### config.mk
export PLATFORM = asap7
export DESIGN_NAME = vga_timing
export DESIGN_NICKNAME = d
export VERILOG_FILES = /design/src/rtl/vga_timing_pkg.sv /design/src/rtl/vga_axis_counter.sv /design/src/rtl/vga_timing.sv
export SDC_FILE = /design/constraint.sdc
export NUM_CORES = 1
export LEC_CHECK = 0
export ABC_CLOCK_PERIOD_IN_PS = 535
export BUFFER_PORTS_ARGS = -buffer_cell BUFx2_ASAP7_75t_R
export CAP_MARGIN = 10
export CORE_UTILIZATION = 49
export CORNER = TC
export DETAILED_ROUTE_END_ITERATION = 16
export GPL_ROUTABILITY_DRIVEN = 1
export GPL_TIMING_DRIVEN = 0
export PLACE_DENSITY = 0.77
export REMOVE_ABC_BUFFERS = 1
export SYNTH_ARGS = -nofsm -noshare
export SYNTH_HDL_FRONTEND = slang
export SYNTH_HIERARCHICAL = 1
export SYNTH_MINIMUM_KEEP_SIZE = 0
export SYNTH_SLANG_ARGS = --single-unit
### constraint.sdc
# times in ps, capacitances in fF
create_clock -name CLK -period 535 [get_ports CLK]
set_input_delay 26.75 -clock CLK [delete_from_list [all_inputs] [get_ports CLK]]
set_output_delay 26.75 -clock CLK [all_outputs]
set_load 1 [all_outputs]
### src/rtl/vga_timing_pkg.sv
// Shared timing constants, phase type and width helper for the VGA timing block.
// Latency: n/a (package only).
// Backpressure: n/a.
package vga_timing_pkg;

  // 640x480 @ 60 Hz timing, in pixels (horizontal) and lines (vertical)
  localparam int DEF_H_ACTIVE = 640;
  localparam int DEF_H_FP     = 16;
  localparam int DEF_H_SYNC   = 96;
  localparam int DEF_H_BP     = 48;
  localparam int DEF_V_ACTIVE = 480;
  localparam int DEF_V_FP     = 10;
  localparam int DEF_V_SYNC   = 2;
  localparam int DEF_V_BP     = 33;
  localparam int DEF_CLK_DIV  = 2;

  // Position of an axis within its line/frame
  typedef enum logic [1:0] {
    ACTIVE = 2'd0,
    FRONT  = 2'd1,
    SYNC   = 2'd2,
    BACK   = 2'd3
  } phase_t;

  // Bits needed to count 0..total-1 (at least one bit)
  function automatic int cnt_width(input int total);
    return (total > 1) ? $clog2(total) : 1;
  endfunction

endpackage

### src/rtl/vga_axis_counter.sv
// One VGA axis: wrapping position counter plus ACTIVE/FRONT/SYNC/BACK phase FSM.
// Latency: count/phase update on the CLK edge where adv is high; wrap is combinational.
// Backpressure: none, advances only when told to.
// Ports: CLK, RST (async, active-low); adv = step one position;
//        count = position, phase/phase_nxt = current/next phase, wrap = this step returns to 0.
module vga_axis_counter
  import vga_timing_pkg::*;
#(
  parameter int ACTIVE_LEN = DEF_H_ACTIVE,
  parameter int FP_LEN     = DEF_H_FP,
  parameter int SYNC_LEN   = DEF_H_SYNC,
  parameter int BP_LEN     = DEF_H_BP,
  parameter int W          = cnt_width(ACTIVE_LEN + FP_LEN + SYNC_LEN + BP_LEN)
) (
  input  logic         CLK,
  input  logic         RST,
  input  logic         adv,
  output logic [W-1:0] count,
  output phase_t       phase,
  output phase_t       phase_nxt,
  output logic         wrap
);

  localparam int TOTAL = ACTIVE_LEN + FP_LEN + SYNC_LEN + BP_LEN;

  localparam logic [W-1:0] LAST    = W'(TOTAL - 1);
  localparam logic [W-1:0] AT_FRONT = W'(ACTIVE_LEN);
  localparam logic [W-1:0] AT_SYNC  = W'(ACTIVE_LEN + FP_LEN);
  localparam logic [W-1:0] AT_BACK  = W'(ACTIVE_LEN + FP_LEN + SYNC_LEN);

  logic [W-1:0] count_nxt;

  assign wrap = adv && (count == LAST);

  // Phase is a function of the position being entered. Later boundaries are
  // tested first so a zero-length region is skipped rather than entered.
  always_comb begin
    count_nxt = count;
    phase_nxt = phase;
    if (adv) begin
      count_nxt = wrap ? '0 : count + W'(1);
      if (count_nxt == '0)
        phase_nxt = ACTIVE;
      else if (count_nxt == AT_BACK)
        phase_nxt = BACK;
      else if (count_nxt == AT_SYNC)
        phase_nxt = SYNC;
      else if (count_nxt == AT_FRONT)
        phase_nxt = FRONT;
    end
  end

  always_ff @(posedge CLK or negedge RST) begin
    if (!RST) begin
      count <= '0;
      phase <= ACTIVE;
    end else begin
      count <= count_nxt;
      phase <= phase_nxt;
    end
  end

endmodule

### src/rtl/vga_timing.sv
// VGA raster timing generator: pixel strobe, col/row position, syncs, blanking, frame pulse.
// Latency: all position/sync outputs are flops updated on the same pix_en edge.
// Backpressure: none, free-running from CLK.
// Ports: CLK, RST (async, active-low); col,row (32-bit zero-extended position);
//        vnotactive (outside visible area); hsync,vsync (active-low);
//        pix_en (one-CLK pixel strobe); frame_start (one-CLK pulse at frame wrap);
//        frame_cnt (16-bit frame counter, only when VGA_FRAME_CNT_EN is defined).
module vga_timing
  import vga_timing_pkg::*;
#(
  parameter int H_ACTIVE = DEF_H_ACTIVE,
  parameter int H_FP     = DEF_H_FP,
  parameter int H_SYNC   = DEF_H_SYNC,
  parameter int H_BP     = DEF_H_BP,
  parameter int V_ACTIVE = DEF_V_ACTIVE,
  parameter int V_FP     = DEF_V_FP,
  parameter int V_SYNC   = DEF_V_SYNC,
  parameter int V_BP     = DEF_V_BP,
  parameter int CLK_DIV  = DEF_CLK_DIV   // must be 1 or more
) (
  input  logic        CLK,
  input  logic        RST,
  output logic [31:0] col,
  output logic [31:0] row,
  output logic        vnotactive,
  output logic        hsync,
  output logic        vsync,
  output logic        pix_en,
`ifdef VGA_FRAME_CNT_EN
  output logic [15:0] frame_cnt,
`endif
  output logic        frame_start
);

  localparam int H_TOTAL = H_ACTIVE + H_FP + H_SYNC + H_BP;
  localparam int V_TOTAL = V_ACTIVE + V_FP + V_SYNC + V_BP;
  localparam int HW      = cnt_width(H_TOTAL);
  localparam int VW      = cnt_width(V_TOTAL);
  localparam int DIV_W   = cnt_width(CLK_DIV);

  localparam logic [DIV_W-1:0] DIV_LAST = DIV_W'(CLK_DIV - 1);

  logic [DIV_W-1:0] div;
  logic [HW-1:0]    h_count;
  logic [VW-1:0]    v_count;
  phase_t           h_phase, h_phase_nxt;
  phase_t           v_phase, v_phase_nxt;
  logic             h_wrap, v_wrap;

  // With CLK_DIV=1 the divider sits at 0 == DIV_LAST, so pix_en stays high.
  assign pix_en = (div == DIV_LAST);

  always_ff @(posedge CLK or negedge RST) begin
    if (!RST)
      div <= '0;
    else
      div <= (div == DIV_LAST) ? '0 : div + DIV_W'(1);
  end

  vga_axis_counter #(
    .ACTIVE_LEN (H_ACTIVE),
    .FP_LEN     (H_FP),
    .SYNC_LEN   (H_SYNC),
    .BP_LEN     (H_BP),
    .W          (HW)
  ) u_h_axis (
    .CLK       (CLK),
    .RST       (RST),
    .adv       (pix_en),
    .count     (h_count),
    .phase     (h_phase),
    .phase_nxt (h_phase_nxt),
    .wrap      (h_wrap)
  );

  // Rows step on the same edge the line wraps
  vga_axis_counter #(
    .ACTIVE_LEN (V_ACTIVE),
    .FP_LEN     (V_FP),
    .SYNC_LEN   (V_SYNC),
    .BP_LEN     (V_BP),
    .W          (VW)
  ) u_v_axis (
    .CLK       (CLK),
    .RST       (RST),
    .adv       (h_wrap),
    .count     (v_count),
    .phase     (v_phase),
    .phase_nxt (v_phase_nxt),
    .wrap      (v_wrap)
  );

  assign col = 32'(h_count);
  assign row = 32'(v_count);

  // Sync/blank flops are loaded from the next phase, so they switch on the
  // same edge as the counters; they only need reloading at a phase change.
  always_ff @(posedge CLK or negedge RST) begin
    if (!RST) begin
      hsync       <= 1'b1;
      vsync       <= 1'b1;
      vnotactive  <= 1'b0;
      frame_start <= 1'b0;
    end else begin
      frame_start <= v_wrap;
      if ((h_phase_nxt != h_phase) || (v_phase_nxt != v_phase)) begin
        hsync      <= (h_phase_nxt != SYNC);
        vsync      <= (v_phase_nxt != SYNC);
        vnotactive <= (h_phase_nxt != ACTIVE) || (v_phase_nxt != ACTIVE);
      end
    end
  end

`ifdef VGA_FRAME_CNT_EN
  always_ff @(posedge CLK or negedge RST) begin
    if (!RST)
      frame_cnt <= '0;
    else if (v_wrap)
      frame_cnt <= frame_cnt + 16'd1;
  end
`endif

endmodule

Yosys cells after proc, flatten, opt, wreduce, memory -nomap -nowiden
Cells that the tools add are included.
{"block": "classes", "mux": 13, "n_eq_ne": 12, "n_addsub": 3, "n_reduce_logical": 8}
{"cell": "$eq 10x10->1 const B", "count": 5}
{"cell": "$eq 10x9->1 const B", "count": 3}
{"cell": "$add 10x1->10 const B", "count": 2}
{"cell": "$logic_not 10->1", "count": 2}
{"cell": "$mux 10", "count": 2}
{"cell": "$mux 2", "count": 10}
{"cell": "$ne 2x2->1", "count": 2}
{"cell": "$ne 2x2->1 const B", "count": 2}
{"cell": "$reduce_bool 2->1", "count": 2}
{"cell": "$logic_and 1x1->1", "count": 2}
{"cell": "$logic_or 1x1->1", "count": 2}
{"cell": "$add 1x1->1 const B", "count": 1}
{"cell": "$mux 1", "count": 1}
{"block": "word_totals", "in_bits": 2, "ff_bits": 29, "out_inout_bits": 69, "wordCells": 45}

Depth between registers and ports, before layout
Gate-level depths: netlist (run 1).
{"block": "depth", "ltp_word": 12, "mapped_depth": 13, "mapped_depth_nobuf": 12}

Hierarchy
The synthesis (run 1) kept the hierarchy.
{"module": "vga_axis_counter at u_v_axis", "seq_area_each_um2": 4.549, "n_inst": 1, "area_per_inst_um2": 11.766, "cells_each": 81}
{"module": "vga_axis_counter at u_h_axis", "seq_area_each_um2": 4.549, "n_inst": 1, "area_per_inst_um2": 10.498, "cells_each": 74}
{"module": "vga_timing", "seq_area_each_um2": 1.895, "n_inst": 1, "area_per_inst_um2": 7.815, "cells_each": 76}

Worst setup path before layout (run 1)
OpenSTA, ideal clock, no wires.
{"block": "synth_timing", "path_type": "register -> register", "startpoint": "register div, in the netlist pix_en", "endpoint": "register hsync", "required_ps": 526.7, "setup_ps": 8.3, "slack_ps": 62.4, "n_path_buf": 1, "stages_incl_launch_ff": 14, "period_less_slack_ps": 472.6, "t_arrival_ps": 464.3, "path_cell_list": "DFFASRHQNx1 > INVx1 > INVx1 > OR5x1 > NOR2x1 > AND4x2 > AND5x2 > BUFx12f > OA221x2 > AO31x2 > AO32x2 > XOR2x2 > OR5x1 > OA21x2"}
{"block": "synth_between", "elab_chain_len": 11, "elab_cells_between_ends": 26, "cone_classes": "eq/ne: 9; mux: 12; reduce/logical: 5"}
{"item": "from (decl)", "line_no": "vga_timing.sv:43", "rtl": "logic [DIV_W-1:0] div;"}
{"item": "from (signal assigned)", "line_no": "vga_timing.sv:57", "rtl": "div <= (div == DIV_LAST) ? '0 : div + DIV_W'(1);"}
{"item": "$logic_and 1x1->1 *", "line_no": "vga_axis_counter.sv:33", "rtl": "assign wrap = adv && (count == LAST);"}
{"item": "net h_wrap", "line_no": "vga_timing.sv:48", "rtl": "logic h_wrap, v_wrap;"}
{"item": "$logic_and 1x1->1 *", "line_no": "vga_axis_counter.sv:33"}
{"item": "net v_wrap", "line_no": "vga_timing.sv:48"}
{"item": "$mux 10 *", "line_no": "vga_axis_counter.sv:41", "rtl": "count_nxt = wrap ? '0 : count + W'(1);"}
{"item": "$eq 10x9->1", "line_no": "vga_axis_counter.sv:48", "rtl": "else if (count_nxt == AT_FRONT)"}
{"item": "$mux 2", "line_no": "vga_axis_counter.sv:48"}
{"item": "$mux 2", "line_no": "vga_axis_counter.sv:46", "rtl": "else if (count_nxt == AT_SYNC)"}
{"item": "$mux 2", "line_no": "vga_axis_counter.sv:44", "rtl": "else if (count_nxt == AT_BACK)"}
{"item": "$mux 2 *", "line_no": "vga_axis_counter.sv:42", "rtl": "if (count_nxt == '0)"}
{"item": "$mux 2 *", "line_no": "vga_axis_counter.sv:40", "rtl": "if (adv) begin"}
{"item": "net v_phase_nxt[0]", "line_no": "vga_timing.sv:47", "rtl": "phase_t v_phase, v_phase_nxt;"}
{"item": "$ne 2x2->1 *", "line_no": "vga_timing.sv:106", "rtl": "if ((h_phase_nxt != h_phase) || (v_phase_nxt != v_phase)) begin"}
{"item": "$logic_or 1x1->1 *", "line_no": "vga_timing.sv:106"}
{"item": "to (signal assigned)", "line_no": "vga_timing.sv:107", "rtl": "hsync <= (h_phase_nxt != SYNC);"}
{"item": "to (decl)", "line_no": "vga_timing.sv:26", "rtl": "output logic hsync,"}
The timed path passes the listed nets; every way through them passes the cells marked *.
A chain may end at the register's enable or synchronous reset.

Worst setup path in the final report (run 1)
{"block": "layout_timing", "startpoint": "register div, in the netlist pix_en", "endpoint": "register vnotactive"}
{"block": "layout_between", "elab_chain_len": 11, "elab_cells_between_ends": 28, "cone_classes": "eq/ne: 8; mux: 12; reduce/logical: 8"}
{"item": "$logic_and 1x1->1 *", "line_no": "vga_axis_counter.sv:33"}
{"item": "net h_wrap", "line_no": "vga_timing.sv:48"}
{"item": "$logic_and 1x1->1 *", "line_no": "vga_axis_counter.sv:33"}
{"item": "net v_wrap", "line_no": "vga_timing.sv:48"}
{"item": "$mux 10 *", "line_no": "vga_axis_counter.sv:41"}
{"item": "$eq 10x9->1", "line_no": "vga_axis_counter.sv:48"}
{"item": "$mux 2", "line_no": "vga_axis_counter.sv:48"}
{"item": "$mux 2", "line_no": "vga_axis_counter.sv:46"}
{"item": "$mux 2", "line_no": "vga_axis_counter.sv:44"}
{"item": "$mux 2 *", "line_no": "vga_axis_counter.sv:42"}
{"item": "$mux 2 *", "line_no": "vga_axis_counter.sv:40"}
{"item": "net v_phase_nxt[1]", "line_no": "vga_timing.sv:47"}
{"item": "$ne 2x2->1 or $reduce_bool 2->1 (tied branches)", "line_no": "vga_timing.sv:106, vga_timing.sv:109"}
{"item": "$logic_or 1x1->1, on equally long branches", "line_no": "vga_timing.sv:106, vga_timing.sv:109"}
{"item": "to (signal assigned)", "line_no": "vga_timing.sv:109", "rtl": "vnotactive <= (h_phase_nxt != ACTIVE) || (v_phase_nxt != ACTIVE);"}
{"item": "to (decl)", "line_no": "vga_timing.sv:25", "rtl": "output logic vnotactive,"}
Marked as above.

==> reports/results.ini, run 1 <==
[global_routing]
grt_first_pass_wirelength_um = 828
overflow = 0
grt_max_degree = 30
grt_pass1_vias = 1898
grt.total_usage = 0.0651

[yosys]
syn_area_um2 = 30.1
ys_seq_area_frac = 0.365
synth-seq-cells = 29
yosysWarnings = 34
ys_types = 40
synth_top_cell_by_area = DFFASRHQNx1
postSynthAreaPerCell_um2 = 0.130
synthTopCellsByArea = DFFASRHQNx1 37%, BUFx2 11%, XNOR2x2 6.4%
syn_inst = 231
synth_top_area_share = 0.365

[sta]
hold_viol = 0
worst_pin_slew_ps = 132
slew_headroom = 0.588
period_minus_slack_ps = 515
setup_tns_ps = 0
timing.fmax_mhz = 1940
period_share = 0.963
grt_setup_unrepaired = false
finalClockSkew_ps = 5.73
setup_viol = 0
setup_ws_ps = 19.8
slew_violations = 0

[clock_tree]
clock_sinks = 29
ctsHtreeMaxLevel = 2
cts_buffer_depth = 2
clk_latency_ps = 51
cts_buffers = 5
path_clk_slew_ps = 31
cts_tree = done
clock_tree.root_cell = BUFx2

[flow_run]
drv_cap = 0

[layout]
final_area_um2 = 33.6
drive_above_1_share = 0.329
fillers = 347
final_cells = 342
antennaDiodeCount = 0
fin_nets = 287
area_growth_pct = 11.8

[power_and_ir_drop]
power.leakage_uw = 0.0268
ir_drop_uv = 777
power_density_nw_per_um2 = 2470
power_uw = 83.1

[routing]
vias = 2000
wl_per_cell_um = 1.48
routed_via_density = 5.85
drc = 0
wl_m3_um = 243
route.layer.m2.wl_um = 179
drtAntennaViolNets = 0
drt_wl_total_um = 505
wl_m4_um = 51
initialDrtViolationCount = 26
drt_first_pass_iters = 6

[floorplan]
die_x_um = 9.83
rows = 28
num_io_pins = 71
dieArea_um2 = 96.7
start_util = 0.512
die_h_um = 9.83
coreArea_um2 = 58.8

[placement]
port_buffers = 26
dp.final_hpwl_um = 394
place_ws_ps = -56.1
routabilityCongestion = 0.544
placed_cells = 332
placed_cell_area_um2 = 32.7

[setup_path]
start_kind = flip-flop
endpoint_kind = flip-flop
crit_path_start = pix_en
crit_arrival_ps = 549
worstSetupPathType = flip-flop to flip-flop
cp_max_fo = 11
timing.rr.start = pix_en
cp.required_ps = 569

[hold_path]
worstHoldPathType = primary input to async pin

[run_status]
outcome = finished clean

-- logic make-up (layout without fill, tap and decap cells) --
group                     count (synthesis)  after routing  synth area share
xor gates and xnor gates                 16             16            0.0853
AOI/OAI and AO/OA                        30             30             0.132
other                                     4             73           0.00582
DFF                                      29             29             0.365
and+or+nand+nor                          68             68             0.230
buffers and inverters                    84             70             0.181
-- cell usage after synthesis --
cell,count
OR4x1,6
INVx2,2
AO211x2,2
OA221x2,1
BUFx6f,1
OA22x2,1
AOI21x1,2
BUFx2,46
AO21x1,6
AND3x1,6
AND5x2,1
NOR2x1,6
BUFx12f,1
INVx1,32
OAI21x1,8
OA31x2,1
BUFx3,2
OR5x1,6
DFFASRHQNx1,29
OR2x2,5
AND4x1,4
AND4x2,1
AND3x2,1
OA21x2,5
AOI211x1,1
AO31x2,1
OR2x4,1
NAND2x1,5
AO221x2,1
OR3x1,8
OR5x2,1
TIELOx1,1
NOR3x1,1
OR4x2,4
XOR2x2,4
XNOR2x2,12
TIEHIx1,3
AO32x2,1
NAND3x1,2
AND2x2,10
-- routing by layer --
| layer | vias up | GRT usage | part of all wire |
|---|---|---|---|
| M1 | 753 | - | - |
| M3 | 132 | 0.124 | 0.48 |
| M2 | 1070 | 0.138 | 0.35 |
| M5 | 0 | 0.0291 | 0.061 |
| M4 | 45 | 0.0300 | 0.10 |
| M6 | 0 | 0 | 0 |
| M7 | - | 0 | 0 |
-- what timing repair did --
item,CTS,global route
setup buffers,1,0
endpoints found under the setup margin,3,0
hold buffers,1,0
endpoints found under the hold margin,27,0
resized for setup,3,0
-- cells in the final DEF, fill, tap and decap left out, drive strengths merged, types with 4 or more instances in the layout --
cell type / n
AND2: 10
AND3: 7
AND4: 5
AO21: 6
BUF: 35
DFFASRHQN: 29
INV: 35
NAND2: 5
NOR2: 6
OA21: 5
OAI21: 8
OR2: 6
OR3: 8
OR4: 10
OR5: 7
TIEHI: 29
TIELO: 44
XNOR2: 12
XOR2: 4
-- final timing paths --
check | to | slack, ps | cells after the start
worst min-delay path | u_h_axis/phase[1] | 9 | 2
max in group asynchronous | hsync | 465 | 2
min in group CLK | pix_en | 50 | 0
worst max register to register | vnotactive | 20 | 12
worst min register to register | pix_en | 50 | 0
worst max-delay path | vnotactive | 20 | 12
-- worst max-delay path, cell delays in order, from the launching register on --
cell and delay [ps]:
DFFASRHQNx1 70, INVx2 28, INVx2 31, OR5x1 68, NOR2x2 17, AND4x2 38
AND5x2 54, AOI211x1 24, AND2x2 28, AO221x2 43, XNOR2x2 33, AND4x1 35
OA21x2 26
-- per-stage QoR --
step,utilization,hold WS (ps)
floorplan,-,0.0824
global route,0.572,12.0
finish,0.572,9.34
CTS,0.572,9.92
global placement,0.556,46.0
detailed placement,0.556,46.7
-- power by group --
part           switching (uW)  internal (uW)
combinational            5.04          0.197
sequential                  0           36.4
clock                    23.1           18.3
total                    28.2           54.9
-- area by class of cell --
cell class	count	area [um2]	area share
Clock buffer	7	0.612	0.0182
Clock inverter	1	0.0729	0.00217
Inverter	34	1.55	0.0460
Multi-Input combinational cell	114	13.5	0.402
Sequential cell	29	11.0	0.327
Tap cell	56	1.63	0.0486
Tie cell	73	3.19	0.0950
Timing Repair Buffer	28	2.06	0.0611
-- registers in the layout (all words and copies together) (netlist names) --
register	count
vsync	1
pix_en	1
u_h_axis/phase	2
vnotactive	1
u_v_axis/phase	2
u_v_axis/count	10
frame_start	1
hsync	1
u_h_axis/count	10
Power figures use the tool's default switching activity.
==> inputs of run 2 (changes only) <==
--- a/config.mk
+++ b/config.mk
@@ -8,6 +8,7 @@
 export ABC_CLOCK_PERIOD_IN_PS = 535
 export BUFFER_PORTS_ARGS = -buffer_cell BUFx2_ASAP7_75t_R
 export CAP_MARGIN = 10
+export CORE_ASPECT_RATIO = 1.2
 export CORE_UTILIZATION = 49
 export CORNER = TC
 export DETAILED_ROUTE_END_ITERATION = 16
==> run 2 against run 1 <==
- core utilization increased by 0.28 points
- non-clock buffer count unchanged
- total power increased by 14%
- critical path type unchanged
- critical endpoint is now vsync
==> reports/results.ini, run 2 (synthesis gave the netlist of run 1 again) <==
[layout]
final_cell_mix = 44 x TIELOx1, 32 x BUFx2, 30 x INVx1  ; was 44 x TIELOx1, 33 x BUFx2, 30 x INVx1
area_growth_pct = 13.1  ; was 11.8%
mostFrequentLayoutCell = TIELOx1  ; unchanged
fin_nets = 287  ; unchanged
reg_top3 = u_h_axis/count x10, u_v_axis/count x10  ; unchanged
drive_above_1_share = 0.329  ; unchanged
fin_util = 0.575  ; was 0.572
antennaDiodeCount = 0  ; unchanged

[sta]
setup_viol = 0  ; unchanged
hold_ws_ps = 4.78  ; was 9.34 ps
timing.fmax_mhz = 1930  ; was 1940 MHz
period_share = 0.969  ; was 0.963
worst_pin_slew_ps = 136  ; was 132 ps
grt_setup_unrepaired = false  ; unchanged
hold_viol = 0  ; unchanged
period_minus_slack_ps = 518  ; was 515 ps
slew_violations = 0  ; unchanged
slew_headroom = 0.576  ; was 0.588
finalClockSkew_ps = 4.89  ; was 5.73 ps

[global_routing]
grt.total_usage = 0.0650  ; was 0.0651
grt_first_pass_wirelength_um = 818  ; was 828 um
overflow = 0  ; unchanged
grt_max_degree = 30  ; unchanged
grt_pass1_vias = 1928  ; was 1,898

[routing]
drtAntennaViolNets = 0  ; unchanged
vias = 2048  ; was 2,000
drt_wl_total_um = 509  ; was 505 um
drc = 0  ; unchanged
drt_first_pass_iters = 2  ; was 6
routed_via_density = 5.89  ; was 5.85
initialDrtViolationCount = 21  ; was 26
wl_per_cell_um = 1.46  ; was 1.48 um

[floorplan]
start_util = 0.508  ; was 0.512
die_h_um = 10.6  ; was 9.83 um
coreArea_um2 = 59.2  ; was 58.8 um2
die_x_um = 9.15  ; was 9.83 um
rows = 31  ; was 28
num_io_pins = 71  ; unchanged
dieArea_um2 = 96.8  ; was 96.7 um2

[clock_tree]
clock_tree.root_cell = BUFx2  ; unchanged
clock_sinks = 29  ; unchanged
clk_latency_ps = 51  ; about the same
cts_buffer_depth = 2  ; unchanged
path_clk_slew_ps = 31  ; about the same
cts_buffers = 5  ; unchanged
ctsHtreeMaxLevel = 2  ; unchanged
cts_tree = done  ; unchanged

[setup_path]
crit_arrival_ps = 552  ; was 549 ps
cp_max_fo = 11  ; unchanged
endpoint_kind = flip-flop  ; unchanged
worstSetupPathType = flip-flop to flip-flop  ; unchanged
cp.required_ps = 569  ; about the same
start_kind = flip-flop  ; unchanged

[power_and_ir_drop]
clock_power_share = 0.560  ; was 0.498
power.leakage_uw = 0.0272  ; was 0.0268 uW
internal-power_uw = 66.3  ; was 54.9 uW
ir_drop_uv = 795  ; was 777 uV
p_seq_frac = 0.385  ; was 0.438
power_frac_comb = 0.055  ; was 0.063
p_sw_uw = 28.4  ; was 28.2 uW
power_density_nw_per_um2 = 2780  ; was 2470 nW/um2
switching_share = 0.299  ; was 0.339

[run_status]
outcome = finished clean  ; unchanged

[placement]
port_buffers = 26  ; unchanged
dp.final_hpwl_um = 395  ; was 394 um
routabilityCongestion = 0.535  ; was 0.544

[hold_path]
worstHoldPathType = primary input to async pin  ; unchanged

[flow_run]
drv_cap = 0  ; unchanged

-- run 2: changes by cell type in the layout (fill, tap and decap cells not counted) --
cell and delta:
INVx3 -1, BUFx2 -1, BUFx8 +1, BUFx10 +1
-- run 2: worst max-delay path, stage by stage (launching register included) --
cell         delay (ps)
DFFASRHQNx1          70
INVx2                28
INVx2                30
OR5x1                69
NOR2x2               18
AND4x2               38
AND5x2               55
AOI211x1             25
AND2x2               28
AO221x2              43
XNOR2x2              32
AND4x1               34
OA21x2               26
-- run 2: power by group through the flow --
stage | combinational (uW) | sequential, uW | clock, uW
5_1_grt | 5.93 | 36.4 | 55.3
3_5_place_dp | 4.81 | 37.7 | 0
6_report | 5.26 | 36.5 | 53.0
2_1_floorplan | 3.44 | 37.7 | 0
3_3_place_gp | 4.78 | 37.7 | 0
4_1_cts | 4.93 | 36.5 | 53.3
-- run 2: layout make-up --
| type | instances | area [um2] |
|---|---|---|
| sequential | 29 | 11.0 |
| inverter | 34 | 1.55 |
| timing repair buffer | 28 | 2.06 |
| tap | 62 | 1.81 |
| clock buffer | 8 | 0.919 |
| tie | 73 | 3.19 |
| multi-input combinational | 114 | 13.5 |
| fill | 342 | 25.2 |
-- run 2: what timing repair did --
action                                  CTS  global route
hold endpoints to repair                 27             0
setup buffers                             1             0
gates resized for setup                   3             0
hold buffers                              1             0
endpoints found under the setup margin    3             0
-- run 2: routing by layer --
metal / GRT usage / wire (um) / share of wire
M4: 0.0245 / 49 / 0.096
M3: 0.139 / 259 / 0.51
M6: 0 / 0 / 0
M7: 0 / 0 / 0
M5: 0.0297 / 29 / 0.057
M2: 0.123 / 170 / 0.33
-- run 2: worst paths after layout --
| check | from | end | slack [ps] | cells after the start |
|---|---|---|---|---|
| worst max register to register | pix_en | vsync | 17 | 12 |
| max in group asynchronous | RST | vsync | 460 | 2 |
| worst min-delay path | RST | u_h_axis/count[4] | 5 | 2 |
| worst max-delay path | pix_en | vsync | 17 | 12 |
| worst min register to register | pix_en | pix_en | 50 | 0 |
| min in group CLK | pix_en | pix_en | 50 | 0 |
-- run 2: through the flow --
step | instance area (um2) | setup TNS [ps] | std cells | power (uW) | worst slack, ps
3_5_place_dp | 32.9 | -156 | 338 | 42.5 | -52.2
3_3_place_gp | 32.9 | -155 | 338 | 42.5 | -51.8
2_1_floorplan | 29.2 | -24.9 | 250 | 41.2 | -8.32
4_1_cts | 34.0 | 0 | 348 | 94.7 | 21.3
6_report | 34.0 | 0 | 348 | 94.7 | 16.8
5_1_grt | 34.0 | 0 | 348 | 97.6 | 5.22
